[config.mk]
export PLATFORM = asap7
export DESIGN_NAME = rr_arb8_ctrl
export DESIGN_NICKNAME = d
export VERILOG_FILES = /design/src/rtl/arb_pkg.sv /design/src/rtl/dec3to8_en.sv /design/src/rtl/rr_arb8_ctrl.sv
export SDC_FILE = /design/constraint.sdc
export NUM_CORES = 1
export LEC_CHECK = 0
export BUFFER_PORTS_ARGS = -buffer_cell BUFx3_ASAP7_75t_R
export CORE_MARGIN = 1
export CORE_UTILIZATION = 54
export CORNER = BC
export CTS_CLUSTER_DIAMETER = 25
export CTS_CLUSTER_SIZE = 14
export DETAILED_ROUTE_END_ITERATION = 12
export HOLD_SLACK_MARGIN = 3.0
export PLACE_DENSITY = 0.81
export REMOVE_ABC_BUFFERS = 1
export SLEW_MARGIN = 20
export SYNTH_ARGS = -nofsm -noshare
export SYNTH_HDL_FRONTEND = slang
export SYNTH_SLANG_ARGS = --single-unit
export TNS_END_PERCENT = 10
[constraint.sdc]
# times in ps, capacitances in fF
create_clock -name clk -period 265 [get_ports clk]
set_clock_uncertainty 15 [all_clocks]
set_input_delay 13.25 -clock clk [delete_from_list [all_inputs] [get_ports clk]]
set_output_delay 13.25 -clock clk [all_outputs]
set_load 1 [all_outputs]
[src/rtl/arb_pkg.sv]
// Shared definitions for the 8-way round-robin arbiter: sizes, FSM states
// and the rotating-priority winner search.
package arb_pkg;

  localparam int N_REQ = 8;
  localparam int IDX_W = 3;

  typedef enum logic [1:0] {
    IDLE = 2'd0,
    BUSY = 2'd1,
    TURN = 2'd2
  } state_t;

  // First set request bit searching ptr, ptr+1, ... ptr+7 (wrapping).
  // Returns 0 when no bit is set; callers only use it when |req is true.
  function automatic logic [IDX_W-1:0] next_rr(input logic [N_REQ-1:0] req,
                                               input logic [IDX_W-1:0] ptr);
    logic [IDX_W-1:0] w_idx;
    logic [IDX_W-1:0] w_win;
    logic             w_found;
    w_win   = {IDX_W{1'b0}};
    w_found = 1'b0;
    for (int k = 0; k < N_REQ; k++) begin
      w_idx = ptr + k[IDX_W-1:0];
      if (!w_found && req[w_idx]) begin
        w_found = 1'b1;
        w_win   = w_idx;
      end else begin
        w_found = w_found;
      end
    end
    return w_win;
  endfunction

endpackage

[src/rtl/dec3to8_en.sv]
// Combinational 3-to-8 decoder with enable; drives the one-hot grant from
// the registered index so the one-hot can never carry more than one bit.
module dec3to8_en (
  input  logic [2:0] i_idx,
  input  logic       i_en,
  output logic [7:0] o_onehot
);

  // Decode the index into a single set bit, all-zero when disabled.
  always_comb begin
    o_onehot = 8'h00;
    if (i_en) begin
      case (i_idx)
        3'd0:    o_onehot = 8'h01;
        3'd1:    o_onehot = 8'h02;
        3'd2:    o_onehot = 8'h04;
        3'd3:    o_onehot = 8'h08;
        3'd4:    o_onehot = 8'h10;
        3'd5:    o_onehot = 8'h20;
        3'd6:    o_onehot = 8'h40;
        3'd7:    o_onehot = 8'h80;
        default: o_onehot = 8'h00;
      endcase
    end else begin
      o_onehot = 8'h00;
    end
  end

endmodule

[src/rtl/rr_arb8_ctrl.sv]
// Round-robin arbiter for eight masters sharing the 3-to-8 decode resource.
// IDLE picks an owner, BUSY holds it until done / request drop / hold limit,
// TURN inserts one dead cycle before the next arbitration.
module rr_arb8_ctrl
  import arb_pkg::*;
#(
  parameter int MAX_HOLD = 16,
  parameter int CNT_W    = 5
) (
  input  logic             clk,
  input  logic             rst,
  input  logic [N_REQ-1:0] req,
  input  logic             done,
  output logic             grant_valid,
  output logic [IDX_W-1:0] grant_idx,
  output logic [N_REQ-1:0] grant_onehot,
  output logic             timeout
);

  localparam logic             LIMIT_EN  = (MAX_HOLD != 0);
  localparam logic [CNT_W-1:0] HOLD_LAST = CNT_W'(MAX_HOLD - 1);

  state_t           r_state;
  logic [IDX_W-1:0] r_ptr;
  logic [CNT_W-1:0] r_hold_cnt;
  logic             r_grant_valid;
  logic [IDX_W-1:0] r_grant_idx;
  logic             r_timeout;

  logic [IDX_W-1:0] w_winner;
  logic             w_owner_req;
  logic             w_limit;
  logic             w_release;

  // Release decode for the current tenure and the next rotating winner.
  always_comb begin
    w_winner    = next_rr(req, r_ptr);
    w_owner_req = req[r_grant_idx];
    w_limit     = LIMIT_EN && (r_hold_cnt == HOLD_LAST);
    w_release   = done || !w_owner_req || w_limit;
  end

  // Arbitration FSM with registered grant, pointer, hold counter and timeout.
  always_ff @(posedge clk) begin
    if (rst) begin
      r_state       <= IDLE;
      r_ptr         <= {IDX_W{1'b0}};
      r_hold_cnt    <= {CNT_W{1'b0}};
      r_grant_valid <= 1'b0;
      r_grant_idx   <= {IDX_W{1'b0}};
      r_timeout     <= 1'b0;
    end else begin
      case (r_state)
        IDLE: begin
          r_timeout <= 1'b0;
          if (|req) begin
            r_state       <= BUSY;
            r_grant_valid <= 1'b1;
            r_grant_idx   <= w_winner;
            r_hold_cnt    <= {CNT_W{1'b0}};
          end else begin
            r_grant_valid <= 1'b0;
            r_grant_idx   <= {IDX_W{1'b0}};
          end
        end
        BUSY: begin
          if (w_release) begin
            r_state       <= TURN;
            r_grant_valid <= 1'b0;
            r_grant_idx   <= {IDX_W{1'b0}};
            r_ptr         <= r_grant_idx + 3'd1;
            r_hold_cnt    <= {CNT_W{1'b0}};
            // Forced release only when neither done nor a request drop also ended it.
            r_timeout     <= w_limit && !done && w_owner_req;
          end else begin
            r_hold_cnt    <= r_hold_cnt + CNT_W'(1);
            r_timeout     <= 1'b0;
          end
        end
        TURN: begin
          r_state       <= IDLE;
          r_grant_valid <= 1'b0;
          r_grant_idx   <= {IDX_W{1'b0}};
          r_timeout     <= 1'b0;
        end
        default: begin
          r_state       <= IDLE;
          r_grant_valid <= 1'b0;
          r_grant_idx   <= {IDX_W{1'b0}};
          r_hold_cnt    <= {CNT_W{1'b0}};
          r_timeout     <= 1'b0;
        end
      endcase
    end
  end

  dec3to8_en u_dec (
    .i_idx    (r_grant_idx),
    .i_en     (r_grant_valid),
    .o_onehot (grant_onehot)
  );

  assign grant_valid = r_grant_valid;
  assign grant_idx   = r_grant_idx;
  assign timeout     = r_timeout;

endmodule

==> reports/results.ini, run 1 <==
[logic_synthesis]
synthSimpleGateAreaFrac=0.383
ys_ff_latch=23
synth_seq_area_share=0.206
synth_warnings=1
synth_xor_area_frac=0.0394
syn_area_um2=32.6
synthCells=269
synthArstFlopShare=0
synth_fa_ha_area_frac=0
ys_types=41
synth_comb_area_leader=simple AND/OR/NAND/NOR gates
synth_ff_type=DFFHQNx1
syn_area_per_cell_um2=0.121
synth-compound-area-share=0.308

[floorplan]
die_area_um2=95.4
start_util=0.558
die_h_um=9.77
rows=28
num_io_pins=24
core_um2=58.4
die_x_um=9.77

[clock_network]
worstSkewPairLatency_ps=37
cts-root-buf=BUFx2
numCtsBuffers=3
clock-sinks=23
clk_pin_slew_ps=31
tritoncts=done
h-tree-depth=1
clk_path_buf_depth=2

[routing]
viasPerCell=6.75
dr.pass1.iters=3
vias=2827
wl_um=723
route.detailed.drc=0
drt-initial-drc-count=66
drtAntennaViolNets=0
wl_per_cell_um=1.73

[placed_design]
dpl.hpwl_um=596
port_buffers=23
place.gp.congestion=0.556
place_area_um2=41.0

[sta]
maxSlewViolCount=0
slew_headroom=0.757
hold_viol_final=0
max_freq_ghz=3.39
finalSetupViolCount=11
period_minus_slack_ps=295
fin_tns_setup_ps=-250
grt_setup_unrepaired=yes
finalCritPeriodShare=1.11
worstMarginPinSlew_ps=77.8
fin_ws_ps=-29.8

[run_status]
violations=negative setup slack
status=complete, but fails checks

[min_path]
hp-class=in2reg
hp-start=rst
hold_path_end=r_hold_cnt[1]
min_delay_path_depth=5

[power_and_ir_drop]
clkPwrFrac=0.067
p_switching_uw=498
combPwrFrac=0.766
p_leak_uw=0.0310
vdd_ir_drop_max_mv=5.59
power.internal_uw=732
swShare=0.405
seqPwrFrac=0.166
p_per_area_nw_per_um2=28200

[worst_setup_path]
reg2regPathDepth=10
reg2reg_from=r_ptr[1]
endpoint_kind=flip-flop
cp_data_arrival_time_ps=309
rrSetupSlack_ps=-30
worstPathRequired_ps=279
start_kind=flip-flop
crit_type=reg2reg
crit_fanout=6

[global_route]
use_m4=0.0130
use_m3=0.228
use_m2=0.184
grt_max_degree=14
grt-ovfl-total=0
grt_pass1_vias=2751
grt-busiest-layer=M3
grt_first_pass_wirelength_mm=1.19
grt_usage=0.0921

[cells_and_area]
final_core_util=0.747
finish.instance_area_um2=43.6
n_fill_cell=285
num_antenna_cells=0
layout-drive-gt1-share=0.526
area.growth.synth_to_final_pct=33.8
nets=375

[run]
maxCapViolations=0

==> cell families (layout without fill, tap and decap cells) <==
logic type                count (synthesis)  after routing
AOI/OAI and AO/OA                        76             76
DFF                                      23             23
and+or+nand+nor                         126            126
xor gates and xnor gates                  8              8
buffers and inverters                    36            130
==> routing by layer <==
| metal | vias up | wire, um |
|---|---|---|
| M6 | 0 | 0 |
| M3 | 128 | 411 |
| M1 | 1167 | - |
| M5 | 0 | 10 |
| M2 | 1519 | 257 |
| M4 | 13 | 44 |
| M7 | - | 0 |
==> placed cells by master, fill, tap and decap left out, drive strengths merged, types with 7 or more instances in the layout <==
master    n
INV      24
AOI21     7
OR3      21
BUF     106
AND2     14
NAND2    27
OA211    25
DFFHQN   23
OR2       9
OR4       7
NOR3      9
NOR2     20
AO21     14
==> worst max-delay path by stage <==
stage | start | endpoint | slack [ps] | cells after the start
after floorplan | r_ptr[1] | flip-flop | -113 | 8
after global placement | r_ptr[1] | flip-flop | -29 | 9
after detailed placement | r_ptr[1] | flip-flop | -30 | 9
after CTS | r_ptr[1] | flip-flop | -25 | 10
after global routing | r_ptr[1] | flip-flop | -33 | 10
final | r_ptr[1] | flip-flop | -30 | 10
==> cell usage after synthesis (all sizes together) (3+ instances only) <==
| cell type | number | area share |
|---|---|---|
| NOR3 | 9 | 0.044 |
| INV | 24 | 0.034 |
| NAND2 | 27 | 0.076 |
| AO211 | 4 | 0.029 |
| BUF | 12 | 0.030 |
| AND5 | 3 | 0.016 |
| OA211 | 25 | 0.089 |
| DFFHQN | 23 | 0.21 |
| OA21 | 5 | 0.016 |
| NOR2 | 20 | 0.054 |
| XNOR2 | 6 | 0.030 |
| OR2 | 9 | 0.024 |
| AND4 | 6 | 0.019 |
| OR4 | 7 | 0.022 |
| OR3 | 21 | 0.057 |
| AOI211 | 5 | 0.027 |
| AO21 | 14 | 0.038 |
| AND3 | 6 | 0.016 |
| AOI21 | 7 | 0.025 |
| AND2 | 14 | 0.038 |
==> final cells by class <==
type	instances	area, um^2	share of cell area
inverters	24	1.11	0.0254
well taps	56	1.63	0.0374
repair buffers	102	9.55	0.219
clock buffers	4	0.452	0.0104
flip-flops and latches	23	6.71	0.154
multi-input cells	210	24.2	0.554
==> worst max-delay path, cell delays in order, from the launching register on <==
cell	delay, ps
DFFHQNx1	49
BUFx6f	19
BUFx6f	13
NAND2x2	5
OA211x2	32
OR3x1	27
OA211x2	31
AO211x2	17
OA221x2	29
OAI21x1	17
AND5x1	31
==> metrics by stage <==
stage                     total power (uW)  hold slack [ps]  setup WS, ps  std cells
after CTS                             1210             10.2         -24.7        416
after floorplan                        816            -7.02          -113        257
final                                 1230             10.5         -29.8        419
after detailed placement              1100             13.7         -30.4        396
after global placement                1100             13.5         -28.6        396
after global routing                  1270             12.6         -33.3        419
==> what timing repair did <==
action	in CTS	in global routing
pin swaps	12	10
endpoints found under the setup margin	11	16
endpoints found under the hold margin	14	0
setup buffers	4	2
gates cloned	2	1
hold buffers	10	0
gates resized for setup	9	7
==> power by group through the flow <==
stage	combinational [uW]	clock, uW	sequential [uW]
floorplan	575	0	241
global placement	887	0	208
detailed placement	895	0	209
CTS	922	82.9	204
global route	973	86.0	207
finish	943	82.8	205
(Power assumes the default switching activity.)
==> run 2: changes to the inputs <==
--- a/config.mk
+++ b/config.mk
@@ -15,6 +15,7 @@
 export HOLD_SLACK_MARGIN = 3.0
 export PLACE_DENSITY = 0.81
 export REMOVE_ABC_BUFFERS = 1
+export SKIP_LAST_GASP = 1
 export SLEW_MARGIN = 20
 export SYNTH_ARGS = -nofsm -noshare
 export SYNTH_HDL_FRONTEND = slang
==> reports/results.ini, run 2 (synthesis gave the netlist of run 1 again) <==
[global_route]
grt_first_pass_wirelength_mm=1.19  ; unchanged
grt-ovfl-total=0  ; unchanged
grt_max_degree=14  ; unchanged
grt-busiest-layer=M3  ; unchanged
use_m3=0.228  ; unchanged
use_m2=0.184  ; unchanged
use_m4=0.0130  ; unchanged
grt_pass1_vias=2751  ; unchanged
grt_usage=0.0921  ; unchanged

[routing]
wl_per_cell_um=1.73  ; about the same
route.detailed.drc=0  ; unchanged
drtAntennaViolNets=0  ; unchanged
viasPerCell=6.79  ; was 6.75
vias=2845  ; was 2827
wl_um=726  ; was 723 um
drt-initial-drc-count=48  ; was 66
dr.pass1.iters=3  ; unchanged

[cells_and_area]
finalNonFillerCells=419  ; unchanged
final_common_cell=BUFx3  ; unchanged
nets=375  ; unchanged
finish.instance_area_um2=43.5  ; was 43.6 um^2
final_core_util=0.746  ; was 0.747
most-common-layout-cells=77 x BUFx3, 25 x OA211x2, 24 x NAND2x1, 23 x DFFHQNx1, 21 x INVx1  ; was 78 x BUFx3, 25 x OA211x2, 24 x NAND2x1, 23 x DFFHQNx1, 21 x INVx1
n_fill_cell=288  ; was 285
layout-drive-gt1-share=0.523  ; was 0.526
area.growth.synth_to_final_pct=33.6  ; was 33.8%
num_antenna_cells=0  ; unchanged

[clock_network]
clk_pin_slew_ps=31  ; about the same
clk_path_buf_depth=2  ; unchanged
numCtsBuffers=3  ; unchanged
clock-sinks=23  ; unchanged
h-tree-depth=1  ; unchanged
cts-root-buf=BUFx2  ; unchanged
worstSkewPairLatency_ps=37  ; about the same
tritoncts=done  ; unchanged

[worst_setup_path]
endpoint_kind=flip-flop  ; unchanged
crit_fanout=6  ; unchanged
worstPathRequired_ps=279  ; about the same
cp_data_arrival_time_ps=309  ; about the same
crit_type=reg2reg  ; unchanged
start_kind=flip-flop  ; unchanged
reg2regPathDepth=10  ; unchanged
reg2reg_from=r_ptr[1]  ; unchanged
startpoint=r_ptr[1]  ; unchanged

[sta]
maxSlewViolCount=0  ; unchanged
fin_ws_ps=-29.1  ; was -29.8 ps
slew_headroom=0.757  ; about the same
finalCritPeriodShare=1.11  ; about the same
finalSetupViolCount=12  ; was 11
grt_setup_unrepaired=yes  ; unchanged
max_freq_ghz=3.40  ; was 3.39 GHz
hold_viol_final=0  ; unchanged
fin_tns_setup_ps=-246  ; was -250 ps
period_minus_slack_ps=294  ; was 295 ps
worstMarginPinSlew_ps=77.8  ; about the same

[floorplan]
die_area_um2=95.4  ; unchanged
rows=28  ; unchanged
die_x_um=9.77  ; unchanged
num_io_pins=24  ; unchanged
core_um2=58.4  ; unchanged
start_util=0.558  ; unchanged
die_h_um=9.77  ; unchanged

[placed_design]
place.gp.congestion=0.556  ; unchanged
dp.cells=396  ; unchanged
dp_slack_ps=-30.4  ; unchanged
dpl.hpwl_um=596  ; unchanged
place_area_um2=41.0  ; unchanged
port_buffers=23  ; unchanged

[min_path]
min_delay_path_depth=5  ; unchanged
hp-start=rst  ; unchanged
hp-class=in2reg  ; unchanged

[run_status]
violations=negative setup slack  ; unchanged
status=complete, but fails checks  ; unchanged

[run]
maxCapViolations=0  ; unchanged

[power_and_ir_drop]
vdd_ir_drop_max_mv=5.60  ; was 5.59 mV
p_leak_uw=0.0309  ; was 0.0310 uW
p_per_area_nw_per_um2=28200  ; about the same

## run 2: layer usage
metal | wire length, um | share of wire
M2 | 254 | 0.35
M3 | 414 | 0.57
M4 | 47 | 0.065
M5 | 10 | 0.014
M6 | 0 | 0
M7 | 0 | 0
## run 2: area by class of cell
cell class	instances	area, um^2	area share
well taps	56	1.63	0.0375
flip-flops and latches	23	6.71	0.154
clock buffers	4	0.452	0.0104
multi-input cells	210	24.1	0.555
inverters	24	1.11	0.0255
repair buffers	102	9.49	0.218
## run 2: worst paths after layout
path         slack (ps)             to
min                  11  r_hold_cnt[1]
max                 -29      flip-flop
min reg2reg          24  r_hold_cnt[4]
max reg2reg         -29      flip-flop
## run 2: where the power goes
part,internal (uW),leakage [uW],total (uW),switching [uW]
Clock,41.1,0.000359,83.2,42.1
Sequential,178,0.00374,205,26.7
Combinational,512,0.0268,941,429
## run 2: what timing repair did
item / CTS / global route
gates resized for setup: 8 / 4
setup buffers: 4 / 2
gates cloned: 2 / 1
hold buffers: 10 / 0
setup endpoints to repair: 11 / 16
pin swaps: 12 / 6
hold endpoints to repair: 14 / 0
## run 2: worst max-delay path, stage by stage, from the launching register on
cell,delay [ps]
DFFHQNx1,49
BUFx6f,19
BUFx6f,13
NAND2x2,5
OA211x2,32
OR3x1,27
OA211x2,30
AO211x2,17
OA221x2,29
OAI21x1,17
AND5x1,31
## run 2: stage by stage
step,power [uW],hold slack (ps)
CTS,1210,10.2
detailed placement,1100,13.7
global route,1270,12.6
global placement,1100,13.5
floorplan,816,-7.02
finish,1230,10.8
==> run 3: changes to the inputs <==
==> constraint.sdc (replaced) <==
# times in ps, capacitances in fF
create_clock -name clk -period 265 [get_ports clk]
set_clock_uncertainty 15 [all_clocks]
set_input_delay 39.75 -clock clk [delete_from_list [all_inputs] [get_ports clk]]
set_output_delay 39.75 -clock clk [all_outputs]
set_load 1 [all_outputs]
==> reports/results.ini, run 3 (synthesis gave the netlist of run 1 again) <==
[run_status]
status=complete, but fails checks  ; unchanged
violations=negative setup slack  ; unchanged

[cells_and_area]
final_common_cell=BUFx3  ; unchanged
most-common-layout-cells=84 x BUFx3, 25 x NAND2x1, 25 x OA211x2, 23 x DFFHQNx1, 21 x INVx1  ; was 77 x BUFx3, 25 x OA211x2, 24 x NAND2x1, 23 x DFFHQNx1, 21 x INVx1
ff_latch_area_um2=6.71  ; unchanged
nets=370  ; was 375
final_core_util=0.733  ; was 0.746
multiInputGateArea_um2=23.8  ; was 24.1 um^2
layout-drive-gt1-share=0.506  ; was 0.523
finalNonFillerCells=414  ; was 419
n_fill_cell=292  ; was 288
num_antenna_cells=0  ; unchanged
area.growth.synth_to_final_pct=31.4  ; was 33.6%

[floorplan]
core_um2=58.4  ; unchanged
rows=28  ; unchanged
die_h_um=9.77  ; unchanged
die_area_um2=95.4  ; unchanged
start_util=0.558  ; unchanged
die_x_um=9.77  ; unchanged
num_io_pins=24  ; unchanged

[clock_network]
clock-sinks=23  ; unchanged
clk_pin_slew_ps=29  ; was 31 ps
worstSkewPairLatency_ps=36  ; was 37 ps
cts-root-buf=BUFx2  ; unchanged
tritoncts=done  ; unchanged
numCtsBuffers=3  ; unchanged
clk_path_buf_depth=2  ; unchanged
h-tree-depth=1  ; unchanged

[sta]
fin_ws_ps=-33.9  ; was -29.1 ps
finalSetupViolCount=11  ; was 12
worstMarginPinSlew_ps=77.8  ; about the same
maxSlewViolCount=0  ; unchanged
max_freq_ghz=3.35  ; was 3.40 GHz
slew_headroom=0.757  ; about the same
hold_viol_final=0  ; unchanged
finalCritPeriodShare=1.13  ; was 1.11
grt_setup_unrepaired=yes  ; unchanged
period_minus_slack_ps=299  ; was 294 ps

[placed_design]
dp.cells=401  ; was 396
dpl.hpwl_um=592  ; was 596 um
port_buffers=23  ; unchanged
place.gp.congestion=0.532  ; was 0.556

[routing]
viasPerCell=6.68  ; was 6.79
wl_per_cell_um=1.72  ; was 1.73 um
vias=2765  ; was 2845
wl_um=713  ; was 726 um
route.detailed.drc=0  ; unchanged
dr.pass1.iters=3  ; unchanged
drtAntennaViolNets=0  ; unchanged
drt-initial-drc-count=73  ; was 48

[min_path]
min_delay_path_depth=3  ; was 5
hp-start=rst  ; unchanged
hold_path_end=r_hold_cnt[1]  ; unchanged
hp-class=in2reg  ; unchanged

[worst_setup_path]
reg2reg_from=r_ptr[1]  ; unchanged
endpoint_kind=flip-flop  ; unchanged
worstPathRequired_ps=279  ; about the same
rrSetupSlack_ps=-34  ; was -29 ps
startpoint=r_ptr[1]  ; unchanged
crit_type=reg2reg  ; unchanged
crit_fanout=8  ; was 6
reg2regPathDepth=9  ; was 10
cp_data_arrival_time_ps=313  ; was 309 ps
start_kind=flip-flop  ; unchanged

[run]
maxCapViolations=0  ; unchanged

[global_route]
grt_first_pass_wirelength_mm=1.19  ; about the same
grt_pass1_vias=2600  ; was 2751
grt-ovfl-total=0  ; unchanged
grt_max_degree=14  ; unchanged
grt_usage=0.0936  ; was 0.0921

[power_and_ir_drop]
p_per_area_nw_per_um2=28300  ; was 28200 nW/um^2
vdd_ir_drop_max_mv=5.49  ; was 5.60 mV
p_leak_uw=0.0302  ; was 0.0309 uW

==> run 3: worst max-delay path by stage <==
stage | end | cells past startpoint | slack [ps]
2_1_floorplan | flip-flop | 8 | -113
3_3_place_gp | flip-flop | 11 | -32
3_5_place_dp | flip-flop | 9 | -35
4_1_cts | flip-flop | 9 | -30
5_1_grt | flip-flop | 11 | -42
6_report | flip-flop | 9 | -34
==> run 3: timing repair <==
| action | in CTS | in global routing |
|---|---|---|
| pin swaps | 4 | 3 |
| setup buffers | 7 | 0 |
| hold buffers | 1 | 0 |
| gates resized for setup | 2 | 0 |
| endpoints found under the hold margin | 5 | 0 |
| gates cloned | 1 | 0 |
| setup endpoints to repair | 11 | 13 |
==> run 3: cell type report <==
cell class / count / share of cell area
Multi-Input combinational cell: 210 / 0.556
Tap cell: 56 / 0.0381
Timing Repair Buffer: 97 / 0.213
Sequential cell: 23 / 0.157
Inverter: 24 / 0.0259
Clock buffer: 4 / 0.0106
==> run 3: routing by layer <==
layer	GRT usage	vias to the layer above	wire length, um
M5	0.0218	0	14
M2	0.194	1492	263
M4	0.0138	16	37
M7	0	-	0
M1	-	1159	-
M3	0.217	98	397
M6	0	0	0
==> run 3: worst max-delay path: stages (launching register included) <==
cell	delay, ps
DFFHQNx1	48
BUFx6f	19
BUFx3	19
XNOR2x2	30
OR3x1	26
OA211x2	33
AO211x2	19
OA221x2	30
OAI21x1	17
AND5x1	31
==> run 3: where the power goes <==
| part | internal, uW | switching (uW) | total (uW) |
|---|---|---|---|
| clock | 41.1 | 40.5 | 81.6 |
| sequential | 178 | 25.5 | 204 |
| combinational | 502 | 423 | 925 |
==> run 3: per-stage QoR <==
stage	cell area [um^2]	total power [uW]	setup slack (ps)	hold WS, ps	TNS (ps)
detailed placement	41.5	1110	-35.1	22.2	-327
floorplan	31.6	816	-113	19.5	-1087
global route	42.8	1250	-41.7	11.3	-400
CTS	42.8	1200	-30.1	9.48	-262
global placement	41.5	1100	-32.2	21.5	-296
finish	42.8	1210	-33.9	10.9	-299
